==> src/rtl/turn_input_conditioner_pkg.sv <==
// Shared constants for the turn-button conditioner: turn encoding, key FSM states, debounce defaults.
package turn_input_conditioner_pkg;

    localparam int unsigned DEFAULT_DEBOUNCE_CYCLES = 250000;
    localparam int unsigned DEFAULT_DEB_CNT_BIT     = 18;

    localparam logic TURN_RIGHT = 1'b0;
    localparam logic TURN_LEFT  = 1'b1;

    localparam int unsigned QUEUE_CNT_BIT = 2;
    localparam logic [QUEUE_CNT_BIT-1:0] QUEUE_DEPTH = QUEUE_CNT_BIT'(2);

    typedef enum logic [1:0] {
        KEY_RELEASED    = 2'd0,
        KEY_PRESS_CHK   = 2'd1,
        KEY_PRESSED     = 2'd2,
        KEY_RELEASE_CHK = 2'd3
    } key_state_e;

endpackage

==> src/rtl/turn_input_conditioner_key_debouncer.sv <==
// One push-button: 2-FF synchroniser, debounce counter and 4-state FSM.
// press_event_c is a one-cycle Mealy pulse on the debounced press transition.
module key_debouncer
    import turn_input_conditioner_pkg::*;
#(
    parameter int unsigned DEBOUNCE_CYCLES = DEFAULT_DEBOUNCE_CYCLES,
    parameter int unsigned DEB_CNT_BIT     = DEFAULT_DEB_CNT_BIT
) (
    input  logic clock_25,
    input  logic reset,
    input  logic key_n,
    output logic press_event_c
);

    localparam logic [DEB_CNT_BIT-1:0] CNT_LAST = DEB_CNT_BIT'(DEBOUNCE_CYCLES - 1);
    localparam logic [DEB_CNT_BIT-1:0] CNT_ONE  = DEB_CNT_BIT'(1);

    logic                   sync_q1;
    logic                   sync_q2;
    logic                   pressed_c;
    key_state_e             state_q;
    key_state_e             state_d;
    logic [DEB_CNT_BIT-1:0] cnt_q;
    logic [DEB_CNT_BIT-1:0] cnt_d;

    // Synchroniser idles at the released (high) level
    always_ff @(posedge clock_25 or posedge reset) begin
        if (reset) begin
            sync_q1 <= 1'b1;
            sync_q2 <= 1'b1;
        end else begin
            sync_q1 <= key_n;
            sync_q2 <= sync_q1;
        end
    end

    assign pressed_c = ~sync_q2;

    always_ff @(posedge clock_25 or posedge reset) begin
        if (reset) begin
            state_q <= KEY_RELEASED;
            cnt_q   <= '0;
        end else begin
            state_q <= state_d;
            cnt_q   <= cnt_d;
        end
    end

    always_comb begin
        state_d       = state_q;
        cnt_d         = cnt_q;
        press_event_c = 1'b0;
        case (state_q)
            KEY_RELEASED: begin
                if (pressed_c) begin
                    state_d = KEY_PRESS_CHK;
                    cnt_d   = '0;
                end
            end
            KEY_PRESS_CHK: begin
                if (!pressed_c) begin
                    state_d = KEY_RELEASED;
                    cnt_d   = '0;
                end else if (cnt_q == CNT_LAST) begin
                    state_d       = KEY_PRESSED;
                    cnt_d         = '0;
                    press_event_c = 1'b1;
                end else begin
                    cnt_d = cnt_q + CNT_ONE;
                end
            end
            KEY_PRESSED: begin
                if (!pressed_c) begin
                    state_d = KEY_RELEASE_CHK;
                    cnt_d   = '0;
                end
            end
            KEY_RELEASE_CHK: begin
                if (pressed_c) begin
                    state_d = KEY_PRESSED;
                    cnt_d   = '0;
                end else if (cnt_q == CNT_LAST) begin
                    state_d = KEY_RELEASED;
                    cnt_d   = '0;
                end else begin
                    cnt_d = cnt_q + CNT_ONE;
                end
            end
            default: begin
                state_d = KEY_RELEASED;
                cnt_d   = '0;
            end
        endcase
    end

endmodule

==> src/rtl/turn_input_conditioner.sv <==
// Debounces the two turn buttons and buffers press events in a 2-entry turn queue
// consumed one entry per game_tik.
module turn_input_conditioner
    import turn_input_conditioner_pkg::*;
#(
    parameter int unsigned DEBOUNCE_CYCLES = DEFAULT_DEBOUNCE_CYCLES,
    parameter int unsigned DEB_CNT_BIT     = DEFAULT_DEB_CNT_BIT
) (
    input  logic                     clock_25,
    input  logic                     reset,
    input  logic                     key_right_n,
    input  logic                     key_left_n,
    input  logic                     game_tik,
    input  logic                     sync_reset,
    output logic                     right_P,
    output logic                     left_P,
    output logic [QUEUE_CNT_BIT-1:0] queue_count,
    output logic                     overflow
);

    localparam logic [QUEUE_CNT_BIT-1:0] CNT_ONE = QUEUE_CNT_BIT'(1);

    logic                     right_event_c;
    logic                     left_event_c;
    logic [1:0]               slot_q;
    logic [1:0]               slot_d;
    logic                     head_q;
    logic                     head_d;
    logic [QUEUE_CNT_BIT-1:0] count_d;
    logic                     right_d;
    logic                     left_d;
    logic                     overflow_d;
    logic                     push_c;
    logic                     pop_c;
    logic                     turn_in_c;
    logic                     wr_idx_c;

    key_debouncer #(
        .DEBOUNCE_CYCLES (DEBOUNCE_CYCLES),
        .DEB_CNT_BIT     (DEB_CNT_BIT)
    ) u_right_key (
        .clock_25      (clock_25),
        .reset         (reset),
        .key_n         (key_right_n),
        .press_event_c (right_event_c)
    );

    key_debouncer #(
        .DEBOUNCE_CYCLES (DEBOUNCE_CYCLES),
        .DEB_CNT_BIT     (DEB_CNT_BIT)
    ) u_left_key (
        .clock_25      (clock_25),
        .reset         (reset),
        .key_n         (key_left_n),
        .press_event_c (left_event_c)
    );

    // Next queue state; simultaneous events on both keys are ambiguous and never pushed
    always_comb begin
        slot_d     = slot_q;
        head_d     = head_q;
        count_d    = queue_count;
        overflow_d = 1'b0;
        push_c     = right_event_c ^ left_event_c;
        turn_in_c  = left_event_c ? TURN_LEFT : TURN_RIGHT;
        pop_c      = game_tik && (queue_count != '0);
        wr_idx_c   = head_q ^ queue_count[0];

        if (sync_reset) begin
            count_d = '0;
            head_d  = 1'b0;
        end else begin
            if (pop_c) begin
                head_d  = ~head_q;
                count_d = queue_count - CNT_ONE;
            end
            if (push_c) begin
                if ((queue_count == QUEUE_DEPTH) && !pop_c) begin
                    overflow_d = 1'b1;
                end else begin
                    slot_d[wr_idx_c] = turn_in_c;
                    count_d          = count_d + CNT_ONE;
                end
            end
        end

        right_d = (count_d != '0) && (slot_d[head_d] == TURN_RIGHT);
        left_d  = (count_d != '0) && (slot_d[head_d] == TURN_LEFT);
    end

    // Head outputs are registered alongside the queue so they never glitch
    always_ff @(posedge clock_25 or posedge reset) begin
        if (reset) begin
            slot_q      <= '0;
            head_q      <= 1'b0;
            queue_count <= '0;
            right_P     <= 1'b0;
            left_P      <= 1'b0;
            overflow    <= 1'b0;
        end else begin
            slot_q      <= slot_d;
            head_q      <= head_d;
            queue_count <= count_d;
            right_P     <= right_d;
            left_P      <= left_d;
            overflow    <= overflow_d;
        end
    end

endmodule

==> config.mk <==
export PLATFORM = ihp-sg13g2
export DESIGN_NAME = turn_input_conditioner
export DESIGN_NICKNAME = d
export VERILOG_FILES = /design/src/rtl/turn_input_conditioner_pkg.sv /design/src/rtl/turn_input_conditioner_key_debouncer.sv /design/src/rtl/turn_input_conditioner.sv
export SDC_FILE = /design/constraint.sdc
export NUM_CORES = 1
export LEC_CHECK = 0
export BUFFER_PORTS_ARGS = -buffer_cell sg13g2_buf_2
export CORE_MARGIN = 18
export CORE_UTILIZATION = 25
export CTS_CLUSTER_SIZE = 7
export DETAILED_ROUTE_END_ITERATION = 16
export PLACE_DENSITY = 0.48
export SLEW_MARGIN = 20
export SYNTH_ARGS = -nofsm -noshare
export SYNTH_HDL_FRONTEND = slang
export SYNTH_SLANG_ARGS = --single-unit
export TNS_END_PERCENT = 10
==> constraint.sdc <==
create_clock -name clock_25 -period 2.9 [get_ports clock_25]
set_clock_uncertainty 0.1 [all_clocks]
set_input_delay 0.87 -clock clock_25 [delete_from_list [all_inputs] [get_ports clock_25]]
set_output_delay 0.87 -clock clock_25 [all_outputs]
set_load 0.02 [all_outputs]
==> results, run 1 <==
- The flow ran to the end, and the final reports show no timing, DRC or antenna violations.
- The endpoint of the most critical register-to-register path is left_P.
- In this run, synthesis produced a sequential element count of 52.
- The global-route wire length before repair is 13800 µm.
- The worst setup slack before clock tree synthesis is 1010 ps.
- The number of antenna-violating nets in the routed design is 0.
- The total global routing track utilization is roughly 3.7%.
- After detailed placement, the total cell area comes to about 0.0053 mm².
- After detailed routing, the average wire length per cell comes to 24.1 µm.
- Cells fill between 20% and 30% of the core in the end.
- The global-route congestion overflow total is 0.
- The number of gates resized after cts is 0.
- The headroom to the max-slew limit is roughly 82%.
- Dividing the final minimum period by the clock period gives 60.2%.
- The HPWL after detailed placement is 6130 µm.
- The beginning of the critical path is game_tik.
- Entering global routing, the biggest net connects 9 pins.
- The number of pins with negative max-slew slack in the final report is 0.
- The leakage power is a little over 900 nW.
- The topmost layer with routed signal wires is Metal4.
- The number of hold-slack violations in the final timing report was 0.
- The maximum clock frequency is 573 MHz.
- The total number of clock tree sinks is 52.
- The number of core rows is 37.
- The cell area after synthesis is 0.00515 mm².
- TritonCTS built the clock tree.
- The repair_antennas step left the layout with diodes totalling 0.
- The Yosys warning count is 1.
- Across all hold checks on the routed design, the worst slack comes to between 90 and 100 ps.
- Across the whole layout, storage elements account for 0.00255 mm².
- IR analysis of the VDD net gives a maximum drop of 4.78 mV.
- At the end of routability-driven placement, the weighted congestion stood at 0.455.
- The kind of start point of the critical path is an input pin.
- The critical-path maximum fanout is 8.
- The worst min-delay path category is register to register.
- The number of max-fanout violations in the final report is 0.
- The number of instances in the synthesized netlist is 320.
- The number of vias after detailed routing is 2298.
- After routing, the total negative slack on setup checks comes to 0 ps.
- The synthesized area divided by synthesized cell count is 16.1 µm².
- The horizontal extent of the die is 180 µm.
- For this run, the register share of the synthesized area comes to 49.5%.
- The post-detailed-route via-to-cell ratio is 6.60.
- The number of buffers inserted by port buffering is 10.
- The number of different library cells used by synthesis comes to 30.
- The max-cap violation count is 0.
- Before antenna repair, the detailed router went through 4 iterations.
- In this run the number of H-tree levels came out at 3.
- The clock transition at the register clock pins on the worst setup and hold paths after CTS is 30 ps.
- The initial core utilization is 25.7%.
- The number of hold-repair buffers added at the cts stage is 0.
- The fraction of final layout cells with drive strength greater than 1 is ~7.5%.
- The via count of the first global-routing pass was roughly 2300.
- In the post-route analysis, the smallest setup slack over all paths is 1160 ps.
- Summing all non-filler instances in the final layout gives an area of 0.00549 mm².
- For the worst setup path, the data required time is 2860 ps.
- After clock tree synthesis, the setup repair step added 0 buffers.
- The placeable core region is between 0.02 and 0.025 mm².
- The area growth from synthesis to layout is 6.59%.
- The clock insertion delay at the later pin of the skew report is 180 ps.
- The critical path ends at left_P.
- The transition time of the tightest slew-check pin is 444 ps.
- Counting cells, the worst reg-to-reg path comes to 6.
- The number of well taps is 0.
- The worst setup path is of the input pin to register kind.
- The number of placed instances, taps included, is 335.
- The Metal4 layer wire length in the routed design is 117 µm.
- Setup repair after global routing left no endpoint under its margin.
- The synthesized net count is between 300 and 400.
- Counting along the longest clock path gives a buffer depth of 2.
- The arrival time of data at the critical path endpoint is 1700 ps.
- Dividing total power by cell area gives a power density of around 300 mW/mm².
- The completed layout was analyzed and its total power is 1.63 mW.
- For flop-to-flop paths, the worst setup slack is 1240 ps.
- The number of nets in the layout is 352.
- The count of filler cells inserted in the layout is around 1400.
- The buffer type at the clock tree root is sg13g2_buf_8.
- The initial antenna violation count is 0.
- Setup violations remaining at the end of the flow were counted as 0.
- The Metal2 layer wirelength in the final routing is 4180 µm.
- The floorplan step set the die height to 180 µm.
- The post-route non-filler standard cell count is 348.
- The Metal3 wire length is 4080 µm.
- The die covers roughly 0.032 mm².
- In the layout the commonest cells are sg13g2_dfrbpq_1, sg13g2_o21ai_1, sg13g2_nand2_1.
- The first routing iteration left a little over 100 violations.
- The multi-input combinational cells in the finished layout cover a total of 0.00244 mm².
- The most frequent standard cell in the layout excluding fill and tap cells is sg13g2_dfrbpq_1.
- STA classifies the critical path endpoint as a register.
- The critical register-to-register path startpoint is u_right_key.cnt_q[3].
- Subtracting the final worst setup slack from the clock period gives 1740 ps.
- For this run, the leading register cell type out of synthesis is sg13g2_dfrbpq_1.
- The number of primary I/O pins is 11.
- The number of buffers added by the clock tree synthesis step is 9.
- The DRC violations left is 0.
- The final routed wirelength across all metal layers is 8390 µm.
==> power by group <==
part           switching, mW  internal, mW
logic                  0.121        0.0569
registers             0.0224          1.01
clock network          0.185         0.233
==> synthesized netlist by cell type (2+ instances only) <==
cell | n | share of area [%]
sg13g2_dfrbpq_1 | 52 | 49
sg13g2_o21ai_1 | 48 | 8.5
sg13g2_nand2_1 | 30 | 4.2
sg13g2_nor2_1 | 25 | 3.5
sg13g2_nand3_1 | 17 | 3.0
sg13g2_nand4_1 | 13 | 2.7
sg13g2_nor3_1 | 13 | 2.3
sg13g2_xor2_1 | 13 | 3.7
sg13g2_inv_1 | 12 | 1.3
sg13g2_and2_1 | 11 | 1.9
sg13g2_a21oi_1 | 10 | 1.8
sg13g2_a21o_1 | 8 | 2.0
sg13g2_buf_1 | 8 | 1.1
sg13g2_nor2b_1 | 8 | 1.4
sg13g2_xnor2_1 | 8 | 2.3
sg13g2_nor4_1 | 7 | 1.5
sg13g2_or2_1 | 7 | 1.2
sg13g2_nand2b_1 | 6 | 1.1
sg13g2_and4_1 | 4 | 1.1
sg13g2_a22oi_1 | 3 | 0.63
sg13g2_mux2_1 | 3 | 1.1
sg13g2_nand3b_1 | 3 | 0.74
sg13g2_nor4_2 | 3 | 1.3
sg13g2_or4_1 | 2 | 0.56
==> critical path, stage by stage <==
cell	delay, ps
sg13g2_buf_2	100
sg13g2_nor2b_1	150
sg13g2_nor3_1	70
sg13g2_o21ai_1	130
sg13g2_o21ai_1	110
sg13g2_a22oi_1	130
sg13g2_and3_1	140
==> flip-flops by register name (all words and copies together), names as in the netlist <==
signal and cells:
u_left_key.cnt_q 18, u_right_key.cnt_q 18, queue_count 2, slot_q 2, u_left_key.state_q 2, u_right_key.state_q 2
head_q 1, left_P 1, overflow 1, right_P 1, u_left_key.sync_q1 1, u_left_key.sync_q2 1
u_right_key.sync_q1 1, u_right_key.sync_q2 1
==> worst min path at each step <==
stage / start / endpoint / slack, ps / cells past startpoint
floorplan: u_left_key.sync_q1 / u_left_key.sync_q2 / 80 / 0
global placement: u_right_key.sync_q1 / u_right_key.sync_q2 / 90 / 0
detailed placement: u_right_key.sync_q1 / u_right_key.sync_q2 / 90 / 0
CTS: u_right_key.sync_q1 / u_right_key.sync_q2 / 90 / 0
global route: u_right_key.sync_q1 / u_right_key.sync_q2 / 100 / 0
finish: u_right_key.sync_q1 / u_right_key.sync_q2 / 90 / 0
==> per-layer routing <==
layer | GRT usage [%] | vias up
Metal1 | - | 1221
Metal2 | 8.37 | 1042
Metal3 | 6.65 | 35
Metal4 | 0 | 0
Metal5 | 0 | -
==> area by class of cell <==
cell class	instances	share of cell area, %
inverters	12	1.19
clock buffers	9	3.87
repair buffers	25	3.67
flip-flops and latches	52	46.4
multi-input cells	246	44.5
clock inverters	4	0.397
==> logic make-up (layout without fill, tap and decap cells) <==
kind of cell / Yosys count / after routing / synth area share, %
AO/OA/AOI/OAI: 69 / 69 / 12.8
buffers and inverters: 22 / 50 / 3.14
multiplexers: 3 / 3 / 1.06
flip-flops: 52 / 52 / 49.5
AND/OR/NAND/NOR: 153 / 153 / 27.6
XOR/XNOR: 21 / 21 / 5.92
(Power assumes the default switching activity.)
==> run 2, diff against run 1 <==
ABC_AREA = 1   (was unset)
PLACE_DENSITY = 0.5   (was 0.48)
clock period = 1.44 ns   (was 2.9 ns; I/O delays follow)
==> results, run 2 <==
- The number of vias after detailed routing is 2580 (was 2298).
- The worst-case register-to-register setup slack was -100 ps (was 1240 ps).
- The most frequent standard cell in the layout excluding fill and tap cells is sg13g2_buf_1 (was sg13g2_dfrbpq_1).
- The worst min-delay path category is register to register (unchanged).
- The leakage power is 862 nW (was 924 nW).
- The end of the critical path is u_right_key.cnt_q[15] (was left_P).
- The number of cell instances on the worst register-to-register path came to 10 (was 6).
- The clock transition at the register clock pins on the worst setup and hold paths after CTS is 30 ps (about the same).
- The register bit count reported by yosys is 52 (unchanged).
- The initial core utilization is 25.3% (was 25.7%).
- The final count of negative-setup-slack endpoints is 14 (was 0).
- The top-area cell type share of the netlist area came to 50.9% (was 49.5%).
- The DRC violations left was 0 (unchanged).
- The global-route wire length before repair came to 15700 µm (was 13800 µm).
- The compound-gate portion of the synthesized area is 8.05% (was 12.8%).
- For this run, the top clock speed supported by timing is 650 MHz.
- The cell area after synthesis is 0.00500 mm² (was 0.00515 mm²).
- Commonest non-fill, non-tap cells in the layout: sg13g2_buf_1, sg13g2_nand2_1, sg13g2_inv_1 (was sg13g2_dfrbpq_1, sg13g2_o21ai_1, sg13g2_nand2_1).
- The iteration count of the initial detailed-routing pass is 4 (unchanged).
- The total global routing track utilization is 4.24% (was 3.72%).
- The worst hold slack is 90.9 ps (was 92.8 ps).
- The routing usage on Metal2 came to 10.5% (was 8.37%).
- The sort of element at the end of the critical path was a register (unchanged).
- The critical register-to-register path startpoint is u_right_key.cnt_q[0] (was u_right_key.cnt_q[3]).
- The synthesized area divided by synthesized cell count is 14.2 µm² (was 16.1 µm²).
- The number of core rows is 37 (unchanged).
- The relative area change from synthesis to final layout came to 23.8% (was 6.59%).
- The number of instances in the synthesized netlist is 353 (was 320).
- Top post-synthesis cells by count: sg13g2_nand2_1, sg13g2_inv_1, sg13g2_dfrbpq_1 (was sg13g2_dfrbpq_1, sg13g2_o21ai_1, sg13g2_nand2_1).
- The worst setup path category is register to register (was input pin to register).
- The cell total after placement is 455 (was 335).
- The total number of clock tree sinks is 52 (unchanged).
- The most congested layer reported by global routing is Metal2 (unchanged).
- The share of power burned in combinational logic was 18.4% (was 10.9%).
- Top cells by area in the synthesized netlist: sg13g2_dfrbpq_1, sg13g2_nand2_1, sg13g2_inv_1, sg13g2_nand3_1, sg13g2_o21ai_1 (was sg13g2_dfrbpq_1, sg13g2_o21ai_1, sg13g2_nand2_1, sg13g2_xor2_1, sg13g2_nor2_1).
- The basic-gate share of the synthesized area counting and, or, nand and nor cells is 31.1% (was 27.6%).
- The final routed wirelength across all metal layers came to 8990 µm (was 8390 µm).
- RSZ-0062 raised after global routing: yes (was no).
- The post-route non-filler standard cell count is 478 (was 348).
- The number of hold-repair buffers added at the cts stage is 0 (unchanged).
- The final weighted congestion of routability-driven global placement is 0.436 (was 0.455).
- The endpoint of the most critical register-to-register path is u_right_key.cnt_q[15] (was left_P).
- The xor and xnor area share after synthesis was 2.03% (was 5.92%).
- The count of cell types in the netlist is 25 (was 30).
- The buffer type at the clock tree root is sg13g2_buf_8 (unchanged).
- The arrival time of data at the critical path endpoint came to 1500 ps (was 1700 ps).
- The total negative setup slack is -745 ps (was 0 ps).
- The synthesized net count is 359 (was 326).
- The die span in y is 177 µm (was 180 µm).
- The count of filler cells inserted in the layout was 1356 (was 1371).
- The number of pins with negative max-slew slack in the final report came to 0 (unchanged).
- The relative contribution of sequential cells to total power is 59.0% (was 63.3%).
- The final design area excluding fillers came to 0.00619 mm² (was 0.00549 mm²).
- The Yosys warning count is 1 (unchanged).
- The count of routing violations after the opening detailed-route iteration came to 98 (was 103).
- The number of primary I/O pins is 11 (unchanged).
- The worst path uses 107% of the clock period.
- The horizontal extent of the die is 177 µm (was 180 µm).
- The average detailed-routed wire length per instance was 18.8 µm (was 24.1 µm).
- The share of power burned in the clock network came to 22.6% (was 25.7%).
- The sequential cell area is 0.00255 mm² (about the same).
- The combinational family with the most area after synthesis is simple AND/OR/NAND/NOR gates (unchanged).
- The number of buffers added by the clock tree synthesis step is 9 (unchanged).
- The initial antenna violation count is 0 (unchanged).
- The post-detailed-route via-to-cell ratio was 5.40 (was 6.60).
- The Metal3 global-route usage was 6.86% (was 6.65%).
- The minimum setup slack in the final design is -99.2 ps (was 1160 ps).
- The clock insertion delay at the later pin of the skew report is 180 ps (about the same).
- The mux cell area share after synthesis came to 0.363% (was 1.06%).
- The fraction of final layout cells with drive strength greater than 1 came to 14.6% (was 7.47%).
- The internal power consumption is 2.83 mW (was 1.30 mW).
- The final reports fail on setup timing.
- The cell type contributing the most total cell area after synthesis is sg13g2_dfrbpq_1 (unchanged).
- Top flop regs: u_left_key.cnt_q x18, u_right_key.cnt_q x18 (unchanged).
- The peak supply drop is 11.0 mV (was 4.78 mV).
- The headroom to the max-slew limit is 92.4% (was 82.3%).
- The kind of start point of the critical path is a register (was input pin).
- The switching part of the total is 23.0% (was 20.2%).
- The number of H-tree levels is 3 (unchanged).
- The number of well taps is 0 (unchanged).
- The antenna diode instance count is 0 (unchanged).
- The dominant synthesized flop cell is sg13g2_dfrbpq_1 (unchanged).
- The number of buffers inserted by port buffering is 10 (unchanged).
- Outcome: finished, violations left (was finished, final reports clean).
- The ratio of total power to cell area was 593 mW/mm² (was 296 mW/mm²).
- For the finished layout, the period the worst path requires is 1540 ps.
- The placed cell area was 0.00579 mm² (was 0.00525 mm²).
- The maximum number of buffers from clock root to sink is 2 (unchanged).
- The part of the Yosys area used for sequential elements is 50.9% (was 49.5%).
- The beginning of the critical path is u_right_key.cnt_q[0] (was game_tik).
- The placeable core region is 0.0197 mm² (was 0.0200 mm²).
- The number of nets in the layout is 482 (was 352).
- The via count of the first global-routing pass is 2796 (was 2347).
- The global-route congestion overflow total is 0 (unchanged).
- The number of antenna-violating nets in the routed design was 0 (unchanged).
- The transition time of the tightest slew-check pin was 190 ps (was 444 ps).
- The number of max-fanout violations in the final report came to 0 (unchanged).
- The critical-path maximum fanout is 5 (was 8).
- The most common cell in the netlist is sg13g2_nand2_1 (was sg13g2_dfrbpq_1).
- The power spent charging and discharging nets was 0.846 mW (was 0.328 mW).
- The area enclosed by the die boundary is 0.0315 mm² (was 0.0322 mm²).
- The area taken by multi-input logic gates is 0.00216 mm² (was 0.00244 mm²).
- The number of hold-slack violations in the final timing report is 0 (unchanged).
- The max-cap violation count is 0 (unchanged).
- The data required time of the worst path is 1400 ps (was 2860 ps).
- The detailed-placement wirelength estimate is 6850 µm (was 6130 µm).
- The Metal4 global-route usage was 0% (unchanged).
- The clock tree from TritonCTS is built (unchanged).
- The maximum number of pins on one net before global-route repair is 9 (unchanged).
==> run 2: changes by cell type after synthesis, sizes merged, moves of 10 or more <==
cell / before / now
and2: 11 / 0
o21ai: 48 / 31
nand3: 17 / 35
inv: 12 / 62
nand2: 30 / 74
xor2: 13 / 1
nor2: 25 / 35
==> run 2: kinds of logic (layout without fill, tap and decap cells) <==
| family | count (synthesis) | count (layout) |
|---|---|---|
| AND/OR/NAND/NOR | 182 | 182 |
| buffers and inverters | 67 | 192 |
| flip-flops | 52 | 52 |
| AO/OA/AOI/OAI | 44 | 44 |
| XOR/XNOR | 7 | 7 |
| multiplexers | 1 | 1 |
==> run 2: repair_timing <==
action                     CTS  global route
setup buffers                7             3
setup endpoints to repair   16            24
pin swaps                    9             6
resized for setup           13            14
==> run 2: how the worst min path moves through the flow <==
stage | from | endpoint | slack (ps) | cells past startpoint
final | u_right_key.sync_q1 | u_right_key.sync_q2 | 90 | 0
after global routing | u_right_key.sync_q1 | u_right_key.sync_q2 | 90 | 0
after CTS | u_right_key.sync_q1 | u_right_key.sync_q2 | 90 | 0
after detailed placement | u_right_key.sync_q1 | u_right_key.sync_q2 | 80 | 0
after global placement | u_right_key.sync_q1 | u_right_key.sync_q2 | 80 | 0
after floorplan | u_left_key.sync_q1 | u_left_key.sync_q2 | 80 | 0
==> run 2: per-layer routing <==
metal | part of all wire, % | vias to the layer above | wire length [µm]
Metal5 | 0 | - | 0
Metal4 | 0.79 | 0 | 71
Metal3 | 44 | 26 | 3920
Metal2 | 56 | 1128 | 5000
Metal1 | - | 1426 | -
==> run 2: area by class of cell <==
class / instances / share of cell area [%]
sequential: 52 / 41.3
multi-input combinational: 234 / 34.8
timing repair buffer: 117 / 14.5
inverter: 62 / 5.60
clock buffer: 9 / 3.43
clock inverter: 4 / 0.352
==> run 2: power groups by stage <==
| stage | clock network (mW) | logic (mW) | registers [mW] |
|---|---|---|---|
| 2_1_floorplan | 0 | 0.416 | 2.17 |
| 3_3_place_gp | 0 | 0.662 | 2.18 |
| 3_5_place_dp | 0 | 0.670 | 2.18 |
| 4_1_cts | 0.859 | 0.677 | 2.16 |
| 5_1_grt | 0.916 | 0.773 | 2.17 |
| 6_report | 0.829 | 0.676 | 2.17 |
==> run 2: critical path, cell delays in order (launching register included) <==
cell,delay [ps]
sg13g2_dfrbpq_2,190
sg13g2_nand2_2,70
sg13g2_nor3_2,90
sg13g2_nand4_1,180
sg13g2_nor3_2,110
sg13g2_nand4_1,170
sg13g2_nor3_2,170
sg13g2_buf_2,130
sg13g2_nand3_1,110
sg13g2_nand2_1,70
sg13g2_a21oi_2,40
==> run 2: metrics by stage <==
| step | utilization, % | worst slack (ps) | power (mW) |
|---|---|---|---|
| global placement | 29.3 | -80.7 | 2.84 |
| detailed placement | 29.3 | -151 | 2.85 |
| finish | 31.4 | -99.2 | 3.67 |
| CTS | 31.0 | -89.1 | 3.70 |
| global route | 31.4 | -249 | 3.86 |
| floorplan | - | -39.2 | 2.59 |
==> run 3, diff against run 2 <==
CORE_UTILIZATION = 45   (was 25)
PLACE_DENSITY = 0.74   (was 0.5)
==> results, run 3 (same netlist as run 2, synthesis figures left out) <==
- The average detailed-routed wire length per instance is 18.0 µm (was 18.8 µm).
- Outcome: finished, violations left (unchanged).
- The critical register-to-register path startpoint is u_right_key.cnt_q[0] (unchanged).
- The number of cell instances on the worst register-to-register path is 10 (unchanged).
- The buffer type at the clock tree root is sg13g2_buf_4 (was sg13g2_buf_8).
- The initial core utilization came to 46.6% (was 25.3%).
- The maximum clock frequency is 650 MHz (about the same).
- The placeable core region is 0.0107 mm² (was 0.0197 mm²).
- The number of primary I/O pins came to 11 (unchanged).
- The Metal3 wire length is 3540 µm (was 3920 µm).
- The maximum number of pins on one net before global-route repair is 9 (unchanged).
- The max-cap violation count was 0 (unchanged).
- The kind of start point of the critical path is a register (unchanged).
- The most frequent standard cell in the layout excluding fill and tap cells is sg13g2_buf_1 (unchanged).
- The post-route non-filler standard cell count came to 455 (was 478).
- The number of core rows is 27 (was 37).
- The leakage power is 321 nW (was 862 nW).
- The clock insertion delay at the later pin of the skew report is 230 ps (was 180 ps).
- The ratio of total power to cell area is 562 mW/mm² (was 593 mW/mm²).
- The count of cells along the worst hold path is 0 (unchanged).
- The clock transition at the register clock pins on the worst setup and hold paths after CTS was 50 ps (was 30 ps).
- The area enclosed by the die boundary came to 0.0200 mm² (was 0.0315 mm²).
- The via count of the first global-routing pass is 2547 (was 2796).
- The fraction of final layout cells with drive strength greater than 1 is 14.1% (was 14.6%).
- The number of antenna-violating nets in the routed design is 0 (unchanged).
- RSZ-0062 raised after global routing: yes (unchanged).
- The clock tree from TritonCTS was built (unchanged).
- The final routed wirelength across all metal layers came to 8170 µm (was 8990 µm).
- Top flop regs: u_left_key.cnt_q x18, u_right_key.cnt_q x18 (unchanged).
- The horizontal extent of the die came to 141 µm (was 177 µm).
- The time the final worst path needs with I/O delays and setup was 1540 ps (about the same).
- The post-detailed-route via-to-cell ratio is 5.53 (was 5.40).
- The final weighted congestion of routability-driven global placement is 0.453 (was 0.436).
- The DRC violations left is 0 (unchanged).
- The sort of element at the end of the critical path is a register (unchanged).
- The critical-path maximum fanout came to 4 (was 5).
- Violations in the final reports: setup timing (unchanged).
- The total global routing track utilization is 5.86% (was 4.24%).
- The post-layout utilization of the core came to 55.3% (was 31.4%).
- The Metal2 layer wirelength in the final routing was 4350 µm (was 5000 µm).
- The global-route congestion overflow total is 0 (unchanged).
- The number of buffers added by the clock tree synthesis step was 9 (unchanged).
- The number of H-tree levels is 3 (unchanged).
- The number of hold-repair buffers added at the cts stage is 0 (unchanged).
- The count of filler cells inserted in the layout is 612 (was 1356).
- The worst setup path category was register to register (unchanged).
- The final count of negative-setup-slack endpoints was 13 (was 14).
- The transition time of the tightest slew-check pin is 218 ps (was 190 ps).
- The count of routing violations after the opening detailed-route iteration was 180 (was 98).
- The period utilization came to 107% (about the same).
- The detailed-placement wirelength estimate is 6320 µm (was 6850 µm).
- The Metal4 layer wire length in the routed design is 272 µm (was 71 µm).
- The number of max-fanout violations in the final report is 0 (unchanged).
- The relative area change from synthesis to final layout is 18.6% (was 23.8%).
- The data required time of the worst path is 1450 ps (was 1400 ps).
- The worst min-delay path endpoint is u_right_key.sync_q2 (unchanged).
- The maximum number of buffers from clock root to sink is 2 (unchanged).
- The iteration count of the initial detailed-routing pass is 4 (unchanged).
- The die span in y is 141 µm (was 177 µm).
- The minimum setup slack in the final design is -99.0 ps (was -99.2 ps).
- The antenna diode instance count is 0 (unchanged).
- The number of pins with negative max-slew slack in the final report is 0 (unchanged).
- The peak supply drop came to 5.71 mV (was 11.0 mV).
- The number of well taps is 0 (unchanged).
- Commonest non-fill, non-tap cells in the layout: sg13g2_buf_1, sg13g2_nand2_1, sg13g2_inv_1 (unchanged).
- The initial antenna violation count is 0 (unchanged).
- The number of buffers inserted by port buffering is 10 (unchanged).
- The number of nets in the layout was 459 (was 482).
- The worst min-delay path category was register to register (unchanged).
- The total number of clock tree sinks is 52 (unchanged).
- The start point of the worst hold path is u_right_key.sync_q1 (unchanged).
- The number of hold-slack violations in the final timing report came to 0 (unchanged).
- The headroom to the max-slew limit came to 91.3% (was 92.4%).
- The endpoint of the most critical register-to-register path is u_right_key.cnt_q[16] (was u_right_key.cnt_q[15]).
- The arrival time of data at the critical path endpoint is 1550 ps (was 1500 ps).
- The global-route wire length before repair was 13700 µm (was 15700 µm).
- The number of vias after detailed routing is 2518 (was 2580).
- The cell total after placement is 439 (was 455).
- The worst-case register-to-register setup slack is -100 ps (about the same).
-- run 3: critical path: stages (launching register included) --
cell	delay [ps]
sg13g2_dfrbpq_2	200
sg13g2_nand2_2	60
sg13g2_buf_1	80
sg13g2_nor3_2	80
sg13g2_nand4_1	170
sg13g2_nor3_2	120
sg13g2_nand4_1	160
sg13g2_nor3_2	140
sg13g2_buf_1	100
sg13g2_nand3_1	90
sg13g2_a21oi_1	100
-- run 3: how the worst max path moves through the flow --
stage                     slack, ps            startpoint  cells after the start               endpoint
after global placement          -60   u_left_key.cnt_q[0]                     11                 left_P
after global routing           -240  u_right_key.cnt_q[0]                     13                 left_P
after detailed placement       -130  u_right_key.cnt_q[0]                     13                 left_P
after CTS                      -100  u_right_key.cnt_q[0]                     10  u_right_key.cnt_q[16]
after floorplan                 -40  u_right_key.cnt_q[0]                      9  u_right_key.cnt_q[17]
final                          -100  u_right_key.cnt_q[0]                     10  u_right_key.cnt_q[16]
-- run 3: timing repair --
action | 4_1_cts | 5_1_grt
setup buffers | 2 | 1
pin swaps | 7 | 4
endpoints found under the setup margin | 14 | 21
gates resized for setup | 11 | 13
gates cloned | 0 | 0
-- run 3: per-stage QoR --
step                      setup TNS (ps)  instance area (µm²)  hold WS (ps)  total power, mW  setup slack, ps
after CTS                           -727                 5880          99.9             3.34            -96.2
after floorplan                    -77.0                 5000          83.6             2.59            -39.2
after global placement              -184                 5680          84.2             2.77            -62.1
after detailed placement            -810                 5680          86.5             2.79             -133
after global routing               -2980                 5930           101             3.49             -241
final                               -668                 5930          97.3             3.33            -99.0
-- run 3: layout make-up --
type / instances / area, µm² / area share (%)
sequential: 52 / 2560 / 43.1
inverter: 62 / 347 / 5.84
clock inverter: 4 / 21.8 / 0.367
multi-input combinational: 234 / 2140 / 36.0
timing repair buffer: 94 / 742 / 12.5
clock buffer: 9 / 131 / 2.20
-- run 3: power by group --
group / internal, mW / switching [mW]
logic: 0.205 / 0.407
registers: 2.11 / 0.0526
clock network: 0.239 / 0.319
-- run 3: layer usage --
metal   track usage (%)  vias to the layer above  share of wire (%)
Metal4            0.117                        0                3.3
Metal3             9.37                       51                 43
Metal5                0                        -                  0
Metal1                -                     1379                  -
Metal2             14.6                     1088                 53
